File: src/rtl/temporizador_vga_pkg.sv
// Shared constants and segment-state type for the 640x480@60 Hz timing sequencer.
package vga_pkg;

    localparam int H_ACTIVE_DEF = 640;
    localparam int H_FRONT_DEF  = 16;
    localparam int H_SYNC_DEF   = 96;
    localparam int H_BACK_DEF   = 48;
    localparam int V_ACTIVE_DEF = 480;
    localparam int V_FRONT_DEF  = 10;
    localparam int V_SYNC_DEF   = 2;
    localparam int V_BACK_DEF   = 33;

    localparam int H_TOTAL = H_ACTIVE_DEF + H_FRONT_DEF + H_SYNC_DEF + H_BACK_DEF;
    localparam int V_TOTAL = V_ACTIVE_DEF + V_FRONT_DEF + V_SYNC_DEF + V_BACK_DEF;

    typedef enum logic [1:0] {
        SEG_ACT = 2'd0,
        SEG_FP  = 2'd1,
        SEG_SYN = 2'd2,
        SEG_BP  = 2'd3
    } seg_e;

endpackage

File: src/rtl/generador_pixel_en.sv
// Clock divider producing a one-cycle pixel strobe every CLK_DIV system clocks.
module generador_pixel_en #(
    parameter int CLK_DIV = 2
) (
    input  logic Clock,
    input  logic reset,
    output logic PixelEn
);

    localparam int DIV_W = $clog2(CLK_DIV);
    localparam logic [DIV_W-1:0] DIV_LAST = DIV_W'(CLK_DIV - 1);

    logic [DIV_W-1:0] div_q, div_d;
    logic             pe_q, pe_d;

    // Next divider value; strobe registered so it is high while the divider sits at its last value
    always_comb begin
        if (div_q == DIV_LAST) begin
            div_d = '0;
        end else begin
            div_d = div_q + 1'b1;
        end
        pe_d = (div_d == DIV_LAST);
    end

    // Divider and strobe registers
    always_ff @(posedge Clock) begin
        if (reset) begin
            div_q <= '0;
            pe_q  <= 1'b0;
        end else begin
            div_q <= div_d;
            pe_q  <= pe_d;
        end
    end

    assign PixelEn = pe_q;

endmodule

File: src/rtl/temporizador_vga.sv
// VGA timing sequencer: H/V segment FSMs, pixel counters, registered sync/blank
// outputs and a configuration-update window aligned to the start of vertical blanking.
module temporizador_vga
    import vga_pkg::*;
#(
    parameter int CLK_DIV  = 2,
    parameter int H_ACTIVE = H_ACTIVE_DEF,
    parameter int H_FRONT  = H_FRONT_DEF,
    parameter int H_SYNC   = H_SYNC_DEF,
    parameter int H_BACK   = H_BACK_DEF,
    parameter int V_ACTIVE = V_ACTIVE_DEF,
    parameter int V_FRONT  = V_FRONT_DEF,
    parameter int V_SYNC   = V_SYNC_DEF,
    parameter int V_BACK   = V_BACK_DEF
) (
    input  logic       Clock,
    input  logic       reset,
    output logic       PixelEn,
    output logic [9:0] cuentaH,
    output logic [9:0] cuentaV,
    output logic       Hsinc,
    output logic       Vsinc,
    output logic       blank,
    output logic       FinLinea,
    output logic       FinCuadro,
    input  logic       cfg_req,
    output logic       cfg_ack
);

    localparam int H_TOT = H_ACTIVE + H_FRONT + H_SYNC + H_BACK;
    localparam int V_TOT = V_ACTIVE + V_FRONT + V_SYNC + V_BACK;

    if (H_TOT > 1024) begin : g_h_total_err
        $error("temporizador_vga: horizontal total exceeds 1024");
    end
    if (V_TOT > 1024) begin : g_v_total_err
        $error("temporizador_vga: vertical total exceeds 1024");
    end

    logic       pixel_en_s;
    logic       line_end_s;
    seg_e       h_state_q, h_state_d, v_state_q, v_state_d;
    logic [9:0] cuentaH_q, cuentaH_d, cuentaV_q, cuentaV_d;
    logic       hsinc_q, hsinc_d, vsinc_q, vsinc_d, blank_q, blank_d;
    logic       fin_linea_q, fin_linea_d, fin_cuadro_q, fin_cuadro_d;
    logic       cfg_ack_q, cfg_ack_d;

    generador_pixel_en #(.CLK_DIV(CLK_DIV)) u_pixel_en (
        .Clock   (Clock),
        .reset   (reset),
        .PixelEn (pixel_en_s)
    );

    assign line_end_s = (cuentaH_q == 10'(H_TOT - 1));

    // Next-state logic: counters and FSMs move only on strobes, V only at line end
    always_comb begin
        h_state_d = h_state_q;
        v_state_d = v_state_q;
        cuentaH_d = cuentaH_q;
        cuentaV_d = cuentaV_q;
        cfg_ack_d = 1'b0;
        if (pixel_en_s) begin
            cuentaH_d = line_end_s ? 10'd0 : cuentaH_q + 10'd1;
            case (h_state_q)
                SEG_ACT: if (cuentaH_q == 10'(H_ACTIVE - 1)) h_state_d = SEG_FP;
                SEG_FP:  if (cuentaH_q == 10'(H_ACTIVE + H_FRONT - 1)) h_state_d = SEG_SYN;
                SEG_SYN: if (cuentaH_q == 10'(H_ACTIVE + H_FRONT + H_SYNC - 1)) h_state_d = SEG_BP;
                SEG_BP:  if (line_end_s) h_state_d = SEG_ACT;
                default: h_state_d = SEG_ACT;
            endcase
            if (line_end_s) begin
                cuentaV_d = (cuentaV_q == 10'(V_TOT - 1)) ? 10'd0 : cuentaV_q + 10'd1;
                case (v_state_q)
                    SEG_ACT: if (cuentaV_q == 10'(V_ACTIVE - 1)) v_state_d = SEG_FP;
                    SEG_FP:  if (cuentaV_q == 10'(V_ACTIVE + V_FRONT - 1)) v_state_d = SEG_SYN;
                    SEG_SYN: if (cuentaV_q == 10'(V_ACTIVE + V_FRONT + V_SYNC - 1)) v_state_d = SEG_BP;
                    SEG_BP:  if (cuentaV_q == 10'(V_TOT - 1)) v_state_d = SEG_ACT;
                    default: v_state_d = SEG_ACT;
                endcase
            end else begin
                v_state_d = v_state_q;
            end
            // Grant window is the strobe entering vertical front porch
            cfg_ack_d = cfg_req && (v_state_q == SEG_ACT) && (v_state_d == SEG_FP);
        end else begin
            cfg_ack_d = 1'b0;
        end
        // Derived from next state so they register alongside the matching counts
        hsinc_d      = (h_state_d != SEG_SYN);
        vsinc_d      = (v_state_d != SEG_SYN);
        blank_d      = (h_state_d != SEG_ACT) || (v_state_d != SEG_ACT);
        fin_linea_d  = (cuentaH_d == 10'(H_TOT - 1));
        fin_cuadro_d = fin_linea_d && (cuentaV_d == 10'(V_TOT - 1));
    end

    // State, counter and output registers
    always_ff @(posedge Clock) begin
        if (reset) begin
            h_state_q    <= SEG_ACT;
            v_state_q    <= SEG_ACT;
            cuentaH_q    <= 10'd0;
            cuentaV_q    <= 10'd0;
            hsinc_q      <= 1'b1;
            vsinc_q      <= 1'b1;
            blank_q      <= 1'b0;
            fin_linea_q  <= 1'b0;
            fin_cuadro_q <= 1'b0;
            cfg_ack_q    <= 1'b0;
        end else begin
            h_state_q    <= h_state_d;
            v_state_q    <= v_state_d;
            cuentaH_q    <= cuentaH_d;
            cuentaV_q    <= cuentaV_d;
            hsinc_q      <= hsinc_d;
            vsinc_q      <= vsinc_d;
            blank_q      <= blank_d;
            fin_linea_q  <= fin_linea_d;
            fin_cuadro_q <= fin_cuadro_d;
            cfg_ack_q    <= cfg_ack_d;
        end
    end

    assign PixelEn   = pixel_en_s;
    assign cuentaH   = cuentaH_q;
    assign cuentaV   = cuentaV_q;
    assign Hsinc     = hsinc_q;
    assign Vsinc     = vsinc_q;
    assign blank     = blank_q;
    assign FinLinea  = fin_linea_q;
    assign FinCuadro = fin_cuadro_q;
    assign cfg_ack   = cfg_ack_q;

endmodule

File: config.mk
export PLATFORM = ihp-sg13g2
export DESIGN_NAME = temporizador_vga
export DESIGN_NICKNAME = d
export VERILOG_FILES = /design/src/rtl/temporizador_vga_pkg.sv /design/src/rtl/generador_pixel_en.sv /design/src/rtl/temporizador_vga.sv
export SDC_FILE = /design/constraint.sdc
export NUM_CORES = 1
export LEC_CHECK = 0
export BUFFER_PORTS_ARGS = -buffer_cell sg13g2_buf_2
export CAP_MARGIN = 20
export CORE_MARGIN = 20
export CORE_UTILIZATION = 30
export CTS_BUF_LIST = sg13g2_buf_16
export DETAILED_ROUTE_END_ITERATION = 8
export PLACE_DENSITY_LB_ADDON = 0.2
export RECOVER_POWER = 50
export SKIP_CTS_REPAIR_TIMING = 1
export SYNTH_ARGS = -nofsm -noshare
export SYNTH_HDL_FRONTEND = slang
export SYNTH_SLANG_ARGS = --single-unit
export TNS_END_PERCENT = 100
File: constraint.sdc
create_clock -name Clock -period 1.41 [get_ports Clock]
set_clock_uncertainty 0.1 [all_clocks]
set_input_delay 0.282 -clock Clock [delete_from_list [all_inputs] [get_ports Clock]]
set_output_delay 0.282 -clock Clock [all_outputs]
set_load 0.01 [all_outputs]
**Word-level counts from Yosys, hierarchy flattened**

Cells that the tools add are included.

- Register bits after elaboration: 31
- Output and inout port bits: 27

- Mux-type cells: 19
- Eq/ne operators: 19
- Bitwise logic cells: 1
- Reductions and logical operators: 10
- Add/subtract/negate cells: 3

Operators with widths:

| cell | number |
|---|---|
| equality test 10 bit (second input constant) | 7 |
| two-way mux 10 bit | 5 |
| equality test 10 x 9 -> 1 bit (second input constant) | 3 |
| two-way mux 2 bit | 12 |
| adder 10 x 1 -> 10 bit (second input constant) | 2 |
| case mux 2 bit (4 select lines) | 2 |
| equality test 2 bit (second input constant) | 4 |
| equality test 2 x 1 -> 1 bit (second input constant) | 3 |
| logical NOT 2 bit | 2 |
| inequality test 2 bit (second input constant) | 2 |
| nonzero test 2 bit | 2 |
| OR reduction 2 bit | 2 |
| logical AND 1 bit | 3 |
| adder 1 bit (second input constant) | 1 |
| logical OR 1 bit | 1 |
| inverter 1 bit | 1 |

**Depth between registers and ports, before layout**

Gate-level depths: netlist of the first run.

- Depth after elaboration: 8
- Gate-level depth with buffers: 7

**Cells and area by module**

Synthesis of the first run repeated with hierarchy kept, for this count alone.

- Cells, all modules: 203
- Area, all modules: 3240.5 um^2

Modules (own cells, without submodules):

| module | seq. area each (um^2) | instances | area an instance (um^2) | cells each |
|---|---|---|---|---|
| temporizador_vga | 1469.7 | 1 | 3173.3 | 200 |
| generador_pixel_en | 49.0 | 1 | 67.1 | 3 |

**Worst setup path after synthesis of the first run**

No wires, ideal clock.

- Kind: reg2reg
- Start: reg cuentaH_q[4], in the netlist cuentaH[4]
- End: reg blank_q, in the netlist blank
- Path buffers: 0
- Stages on the path, launching flop included: 7
- Data required time: 1186 ps
- Path slack: 43 ps
- Arrival: 1143 ps
- Cell sequence: dfrbpq_1 > nand4_1 > nor2_2 > nand4_1 > or4_1 > and2_2 > a21oi_2

- Cells in the longest elaborated chain, start to end: 6

RTL lines:

| item | line | source |
|---|---|---|
| start, declared | temporizador_vga.sv:43 | `logic [9:0] cuentaH_q, cuentaH_d, cuentaV_q, cuentaV_d;` |
| start signal, assigned | temporizador_vga.sv:113 | `cuentaH_q <= cuentaH_d;` |
| equality test 10 bit (on tied branches) | n/a |  |
| two-way mux 2 bit (on tied branches) | n/a |  |
| case mux 2 bit (4 select lines) or two-way mux 2 bit (tied branches) | temporizador_vga.sv:65, temporizador_vga.sv:63 |  |
| two-way mux 2 bit | temporizador_vga.sv:63 | `if (pixel_en_s) begin` |
| nonzero test 2 bit | temporizador_vga.sv:92 | `blank_d = (h_state_d != SEG_ACT) \|\| (v_state_d != SEG_ACT);` |
| logical OR 1 bit (*) | temporizador_vga.sv:92 |  |
| end signal, assigned | temporizador_vga.sv:117 | `blank_q <= blank_d;` |
| end, declared | temporizador_vga.sv:44 | `logic hsinc_q, hsinc_d, vsinc_q, vsinc_d, blank_q, blank_d;` |

Every way passes the cells marked *; elsewhere a longest branch is shown, timed or not. The select of a mux whose other input is x is not followed.
A chain may end at the register's enable or synchronous reset.

**Worst setup path after layout of the first run**

- Start: reg cuentaV_q[2], in the netlist cuentaV[2]
- End: reg fin_cuadro_q, in the netlist FinCuadro

- Cells in the longest elaborated chain, start to end: 6

RTL lines:

| item | line | source |
|---|---|---|
| start, declared | temporizador_vga.sv:43 |  |
| start signal, assigned | temporizador_vga.sv:114 | `cuentaV_q <= cuentaV_d;` |
| adder 10 x 1 -> 10 bit or equality test 10 bit (tied branches) | temporizador_vga.sv:73 | `cuentaV_d = (cuentaV_q == 10'(V_TOT - 1)) ? 10'd0 : cuentaV_q + 10'd1;` |
| two-way mux 10 bit | temporizador_vga.sv:73 |  |
| two-way mux 10 bit | temporizador_vga.sv:72 | `if (line_end_s) begin` |
| two-way mux 10 bit (*) | temporizador_vga.sv:63 |  |
| equality test 10 bit (*) | temporizador_vga.sv:94 | `fin_cuadro_d = fin_linea_d && (cuentaV_d == 10'(V_TOT - 1));` |
| logical AND 1 bit (*) | temporizador_vga.sv:94 |  |
| end signal, assigned | temporizador_vga.sv:119 | `fin_cuadro_q <= fin_cuadro_d;` |
| end, declared | temporizador_vga.sv:45 | `logic fin_linea_q, fin_linea_d, fin_cuadro_q, fin_cuadro_d;` |

Every way passes the cells marked *; elsewhere a longest branch is shown, timed or not.

==> flow_summary.json, run 1 <==
{
  "yosys.area.top_type": "dfrbpq_1",
  "synth_top_area_frac": 0.521,
  "ys_seq_elements": 31,
  "post-route-util": 0.429,
  "num_tap_cells": 0,
  "syn_avg_cell_area_sq_um": 16.7,
  "max_freq_mhz": 767,
  "ys_warn_count": 1,
  "fillCellCount": 595,
  "cp-start-kind": "register",
  "detail-route-antenna-nets": 0,
  "totalWireLength_mm": 5.74,
  "hold_slack_ns": 0.186,
  "drv_cap": 0,
  "io_pins": 30,
  "switchingPower_mw": 0.345,
  "r2r-start": "cuentaV[2]",
  "via_per_inst": 5.34,
  "power_mw": 2.47,
  "holdCritPathClass": "input pin to register",
  "cpPeakStageDelay_ns": 0.23,
  "place_hpwl_mm": 4.49,
  "critical_path.startpoint": "cuentaV[2]",
  "crit_path_top_delay_cell": "dfrbpq_1",
  "synth_compound_area_frac": 0.0621,
  "required_ns": 1.34,
  "fin_setup_tns_ns": 0,
  "yosysUniqueCellTypes": 29,
  "place_area_sq_um": 3560,
  "synthMuxAreaShare": 0.00685,
  "drcViolationCount": 0,
  "hp-start": "cfg_req",
  "pwr-share-comb": 0.017,
  "clk_latency_ns": 0.16,
  "fin_ws_ns": 0.107,
  "routed-via-count": 1459,
  "synth.yosys.seq_area_share": 0.521,
  "die_height_microns": 139,
  "crit_chain": "and3_1, nand3_1, nor4_2, nand4_1, a21oi_1",
  "grt_max_degree": 9,
  "core_sq_um": 9300,
  "die_w_microns": 139,
  "swShare": 0.139,
  "worst_pin_slew_ns": 0.268,
  "fin_nets": 277,
  "gp_congestion": 0.461,
  "dp.cells": 256,
  "start_util": 0.314,
  "peakVddDrop_v": 0.00522,
  "antenna_found_initial": 0,
  "pre_cts_ws_ns": 0.0670,
  "drt_iter0_drc": 114,
  "cts_tree": "done",
  "period_needed_ns": 1.30,
  "drive_above_1_share": 0.0952,
  "slew_viol_final": 0,
  "crit_family": "simple AND/OR/NAND/NOR gates",
  "setup_viol": 0,
  "crit_fanout": 6,
  "stdcell_area_sq_um": 3990,
  "hold_viol_final": 0,
  "cts_htree_levels": 3,
  "p_leak_nw": 347,
  "grt_pass1_vias": 1499,
  "synthXorXnorAreaFrac": 0.0797,
  "dr.pass1.iters": 5,
  "place.port_buffers": 29,
  "track_usage": 0.0442,
  "overflow": 0,
  "cp-end-kind": "register",
  "status": "complete, no violations",
  "rows": 25,
  "clock-sinks": 31,
  "syn_area_sq_um": 2920,
  "path_class": "register to register",
  "clockBufferDepth": 2,
  "wl_per_cell_microns": 21.0,
  "min_period_over_period": 0.924,
  "instances_no_fill": 273,
  "slew-limit-headroom": 0.893,
  "syn_inst": 175,
  "clockRootBuffer": "buf_16",
  "crit_buf_inv": 0,
  "worstPathArrival_ns": 1.23,
  "p_clk_frac": 0.500,
  "cts.clk_slew.worst_paths_ns": 0.02,
  "p_int_mw": 2.13,
  "drv_fanout": 0,
  "yosys-top-cells-area": "dfrbpq_1 (52%), nor2_1 (6.0%), nor3_1 (4.0%)",
  "p_per_area_nw_per_um2": 620,
  "antennaDiodeCount": 0,
  "grt_pass1_wl_mm": 9.26,
  "seq_area_sq_um": 1520,
  "synth-simple-area-share": 0.306,
  "p_seq_frac": 0.483,
  "synth_comb_area_leader": "simple AND/OR/NAND/NOR gates",
  "cts_buffers": 9,
  "dieArea_sq_um": 19200,
  "multiInputGateArea_sq_um": 1340,
  "area_growth_pct": 37.0
}
[area by class of cell]
cell class	instances	area share
clock buffers	9	0.102
clock inverters	1	0.00136
inverters	5	0.00682
multi-input cells	133	0.335
flip-flops and latches	31	0.381
tie cells	31	0.0563
repair buffers	63	0.118
[cells in the final DEF, fill, tap and decap left out, types with 2 or more instances in the layout]
cell type and count:
a21oi_1 7, a22oi_1 7, and2_1 3, and3_1 3, buf_1 56, buf_16 9, buf_2 7, dfrbpq_1 30
inv_1 6, nand2_1 14, nand2b_1 4, nand3_1 10, nand3b_1 2, nand4_1 6, nor2_1 24, nor2_2 2
nor2b_1 4, nor3_1 13, nor4_1 6, nor4_2 2, o21ai_1 3, tiehi 31, xnor2_1 8, xor2_1 8
[routing by layer]
metal / up-vias / wire length, microns / global-route usage
Metal1: 803 / - / -
Metal2: 634 / 3260 / 0.121
Metal3: 22 / 2360 / 0.0633
Metal4: 0 / 119 / 0.000242
Metal5: - / 0 / 0
[tightest hold or removal path, stage by stage]
cell     delay (ns)
buf_2          0.06
nand2_1        0.03
nor4_1         0.03
[worst paths after layout]
path,to,slack (ns),cells after the start
worst min register to register,cuentaV[0],0.25,2
worst min-delay path,cfg_ack,0.19,3
worst max-delay path,FinCuadro,0.11,5
worst max register to register,FinCuadro,0.11,5
[cells by family (layout without fill, tap and decap cells)]
group                  count (synthesis)  in the layout
XOR/XNOR                              16             16
AND/OR/NAND/NOR                       98             98
other                                  1             31
AO/OA/AOI/OAI                         18             18
buffers and inverters                 10             78
multiplexers                           1              1
flip-flops                            31             31
[flip-flops by register name (all words and copies together), names as in the netlist]
register,cells
blank,1
Vsinc,1
cfg_ack,1
FinLinea,1
u_pixel_en.div_q,1
cuentaH,10
h_state_q,2
v_state_q,2
cuentaV,10
FinCuadro,1
Hsinc,1
[power groups by stage]
stage                     clock network (mW)  logic, mW  registers (mW)
after CTS                               1.26     0.0440            1.19
final                                   1.24     0.0423            1.19
after global routing                    1.29     0.0491            1.19
after detailed placement                   0     0.0438            1.20
after floorplan                            0     0.0209            1.21
after global placement                     0     0.0448            1.20
[synthesized netlist by cell type, drive strengths merged]
cell type / n
and2: 4
nor2b: 4
mux2: 1
nand2b: 4
a21oi: 8
nor3: 13
and3: 3
a22oi: 7
tiehi: 1
or4: 1
nand4: 6
o21ai: 3
nand2: 15
or3: 1
or2: 1
inv: 5
nor4: 8
xnor2: 8
nand3: 10
buf: 5
nor2: 26
nand3b: 2
dfrbpq: 31
xor2: 8
Power figures use the tool's default switching activity.
==> inputs of run 2 (changes only) <==
--- a/config.mk
+++ b/config.mk
@@ -7,7 +7,7 @@
 export LEC_CHECK = 0
 export BUFFER_PORTS_ARGS = -buffer_cell sg13g2_buf_2
 export CAP_MARGIN = 20
-export CORE_MARGIN = 20
+export CORE_MARGIN = 30
 export CORE_UTILIZATION = 30
 export CTS_BUF_LIST = sg13g2_buf_16
 export DETAILED_ROUTE_END_ITERATION = 8
==> flow_summary.json, run 2 (synthesized netlist as in run 1, its figures left out) <==
{
  "p_per_area_nw_per_um2": 621,
  "drcViolationCount": 0,
  "antenna_found_initial": 0,
  "gp_congestion": 0.482,
  "required_ns": 1.35,
  "via_per_inst": 5.41,
  "status": "complete, no violations",
  "hold_viol_final": 0,
  "rsz0062_at_grt": "true",
  "drv_fanout": 0,
  "fin_nets": 276,
  "path_class": "register to register",
  "setup_viol": 0,
  "min_period_over_period": 0.954,
  "routed-via-count": 1471,
  "place_hpwl_mm": 4.85,
  "p_leak_nw": 367,
  "track_usage": 0.0351,
  "post-route-util": 0.415,
  "detail-route-antenna-nets": 0,
  "stdcell_area_sq_um": 3990,
  "cp-end-kind": "register",
  "dieArea_sq_um": 25100,
  "num_tap_cells": 0,
  "worst_pin_slew_ns": 0.275,
  "worstPathArrival_ns": 1.28,
  "cts_tree": "done",
  "clockBufferDepth": 2,
  "slew-limit-headroom": 0.890,
  "place_area_sq_um": 3540,
  "cts.clk_slew.worst_paths_ns": 0.02,
  "fillCellCount": 619,
  "grt_pass1_wl_mm": 9.84,
  "clock-sinks": 31,
  "overflow": 0,
  "layout_common_cells": "buf_1 (52), tiehi (31), dfrbpq_1 (30)",
  "cts_htree_levels": 3,
  "rows": 26,
  "cts_buffers": 9,
  "seq_area_sq_um": 1520,
  "cp-start-kind": "register",
  "start_util": 0.303,
  "multiInputGateArea_sq_um": 1340,
  "place.port_buffers": 29,
  "drive_above_1_share": 0.110,
  "totalWireLength_mm": 6.16,
  "peakVddDrop_v": 0.00629,
  "wl_per_cell_microns": 22.7,
  "grt_max_degree": 9,
  "period_needed_ns": 1.34,
  "die_height_microns": 159,
  "clk_latency_ns": 0.16,
  "antennaDiodeCount": 0,
  "core_sq_um": 9620,
  "io_pins": 30,
  "die_w_microns": 159,
  "holdCritPathClass": "input pin to register",
  "drt_iter0_drc": 73,
  "drv_cap": 0,
  "max_freq_mhz": 744,
  "grt_pass1_vias": 1528,
  "area_growth_pct": 36.9,
  "power_mw": 2.48,
  "dr.pass1.iters": 4,
  "clockRootBuffer": "buf_16",
  "slew_viol_final": 0,
  "crit_fanout": 4,
  "layout_commonest_cell": "buf_1"
}
## run 2: worst max-delay path, stage by stage, from the launching register on
cell and delay (ns):
dfrbpq_1 0.19, nand2b_1 0.13, nor3_1 0.17, nand4_1 0.19
or4_1 0.27, and2_2 0.12, a21oi_2 0.05
## run 2: where the power goes
part | internal [mW] | switching [mW]
clock network | 0.926 | 0.314
registers | 1.19 | 0.00184
logic | 0.0116 | 0.0326
total | 2.13 | 0.349
## run 2: worst paths after layout
check | slack (ns) | end | cells after the start | from
max | 0.07 | blank | 6 | cuentaH[9]
min | 0.18 | cfg_ack | 3 | cfg_req
max reg2reg | 0.07 | blank | 6 | cuentaH[9]
min reg2reg | 0.25 | cfg_ack | 1 | v_state_q[1]
## run 2: area by class of cell
cell class | instances | share of cell area
tie | 31 | 0.0564
inverter | 5 | 0.00682
multi-input combinational | 133 | 0.335
clock inverter | 1 | 0.00136
clock buffer | 9 | 0.102
sequential | 31 | 0.381
timing repair buffer | 62 | 0.117
## run 2: metal layers
| layer | vias to the layer above | part of all wire | wire length, microns | global-route usage |
|---|---|---|---|---|
| Metal1 | 799 | - | - | - |
| Metal2 | 660 | 0.57 | 3520 | 0.0925 |
| Metal3 | 12 | 0.42 | 2580 | 0.0523 |
| Metal4 | 0 | 0.0093 | 57 | 0 |
| Metal5 | - | 0 | 0 | 0 |
## run 2: through the flow
stage                     setup TNS, ns  setup slack [ns]  cells  hold WS (ns)
after global placement                0            0.0329    254         0.256
after global routing            -0.0344           -0.0142    272         0.185
after CTS                             0            0.0326    264         0.172
after detailed placement              0            0.0357    254         0.249
final                                 0            0.0653    272         0.180
after floorplan                       0            0.0430    205         0.194
==> inputs of run 3 (changes only) <==
--- a/config.mk
+++ b/config.mk
@@ -9,7 +9,6 @@
 export CAP_MARGIN = 20
 export CORE_MARGIN = 30
 export CORE_UTILIZATION = 30
-export CTS_BUF_LIST = sg13g2_buf_16
 export DETAILED_ROUTE_END_ITERATION = 8
 export PLACE_DENSITY_LB_ADDON = 0.2
 export RECOVER_POWER = 50
==> flow_summary.json, run 3 (synthesized netlist as in run 1, its figures left out) <==
{
  "status": "complete, no violations",
  "totalWireLength_mm": 6.13,
  "setup_viol": 0,
  "crit_fanout": 7,
  "grt_max_degree": 9,
  "peakVddDrop_v": 0.00370,
  "seq_area_sq_um": 1520,
  "grt_pass1_wl_mm": 9.77,
  "hold_slack_ns": 0.116,
  "routed-via-count": 1468,
  "holdCritPathClass": "input pin to register",
  "grt_pass1_vias": 1552,
  "drv_cap": 0,
  "dp.cells": 254,
  "clk_latency_ns": 0.22,
  "clockBufferDepth": 2,
  "dieArea_sq_um": 25100,
  "cts_htree_levels": 3,
  "dr.pass1.iters": 4,
  "path_class": "register to register",
  "num_tap_cells": 0,
  "wl_per_cell_microns": 22.0,
  "power_mw": 1.67,
  "die_height_microns": 159,
  "core_sq_um": 9620,
  "cts_buffers": 9,
  "track_usage": 0.0348,
  "place.port_buffers": 29,
  "antenna_found_initial": 0,
  "die_w_microns": 159,
  "cts_tree": "done",
  "layout_common_cells": "buf_1 (60), tiehi (31), dfrbpq_1 (30)",
  "layout_commonest_cell": "buf_1",
  "metal4_length_microns": 40,
  "io_pins": 30,
  "cts.clk_slew.worst_paths_ns": 0.04,
  "drv_fanout": 0,
  "gp_congestion": 0.482,
  "worstPathArrival_ns": 1.32,
  "fillCellCount": 645,
  "fin_nets": 283,
  "wirelength_metal2_mm": 3.48,
  "place_hpwl_mm": 4.85,
  "hold_viol_final": 0,
  "slew-limit-headroom": 0.892,
  "drive_above_1_share": 0.111,
  "clock-sinks": 31,
  "antennaDiodeCount": 0,
  "required_ns": 1.41,
  "detail-route-antenna-nets": 0,
  "area_growth_pct": 29.8,
  "cp-end-kind": "register",
  "fin_ws_ns": 0.0969,
  "slew_viol_final": 0,
  "clockRootBuffer": "buf_4",
  "start_util": 0.303,
  "worst_pin_slew_ns": 0.270,
  "min_period_over_period": 0.931,
  "drcViolationCount": 0,
  "wl_metal3_mm": 2.61,
  "overflow": 0,
  "p_leak_nw": 369,
  "rsz0062_at_grt": "false",
  "drt_iter0_drc": 69,
  "rows": 26,
  "instances_no_fill": 279,
  "pre_cts_ws_ns": 0.0357,
  "max_freq_mhz": 762,
  "via_per_inst": 5.26,
  "multiInputGateArea_sq_um": 1350,
  "p_per_area_nw_per_um2": 440,
  "period_needed_ns": 1.31,
  "fin_setup_tns_ns": 0,
  "cp-start-kind": "register"
}
run 3: power by group:
part | internal (mW) | total (mW) | switching [mW]
clock network | 0.235 | 0.433 | 0.198
registers | 1.19 | 1.19 | 0.00183
logic | 0.0113 | 0.0437 | 0.0324
total | 1.43 | 1.67 | 0.232
run 3: routing by layer:
layer / vias up / share of wire / track usage
Metal2: 645 / 0.57 / 0.0897
Metal1: 813 / - / -
Metal4: 0 / 0.0065 / 0
Metal3: 10 / 0.43 / 0.0537
Metal5: - / 0 / 0
run 3: path summary, 6_finish.rpt:
path / from / end / slack, ns / cells past startpoint
max: cuentaV[0] / cuentaV[8] / 0.1 / 7
min: cfg_req / cfg_ack / 0.12 / 3
max reg2reg: cuentaV[0] / cuentaV[8] / 0.1 / 7
min reg2reg: cuentaV[0] / cuentaV[0] / 0.26 / 2
run 3: through the flow:
stage | instance area, sq um | utilization
global route | 3780 | 0.393
CTS | 3680 | 0.382
detailed placement | 3540 | 0.368
floorplan | 3130 | -
finish | 3780 | 0.393
global placement | 3540 | 0.368
run 3: layout make-up:
cell class / count / area share
Inverter: 5 / 0.00719
Tie cell: 31 / 0.0594
Sequential cell: 31 / 0.402
Multi-Input combinational cell: 133 / 0.358
Timing Repair Buffer: 69 / 0.138
Clock buffer: 9 / 0.0345
Clock inverter: 1 / 0.00144
run 3: critical path, stage by stage (launching register included):
cell      delay, ns
dfrbpq_2       0.23
and3_1         0.17
nand3_1        0.16
nor4_2         0.22
buf_1          0.11
nand2_1        0.06
xor2_1         0.10
nor2_1         0.05
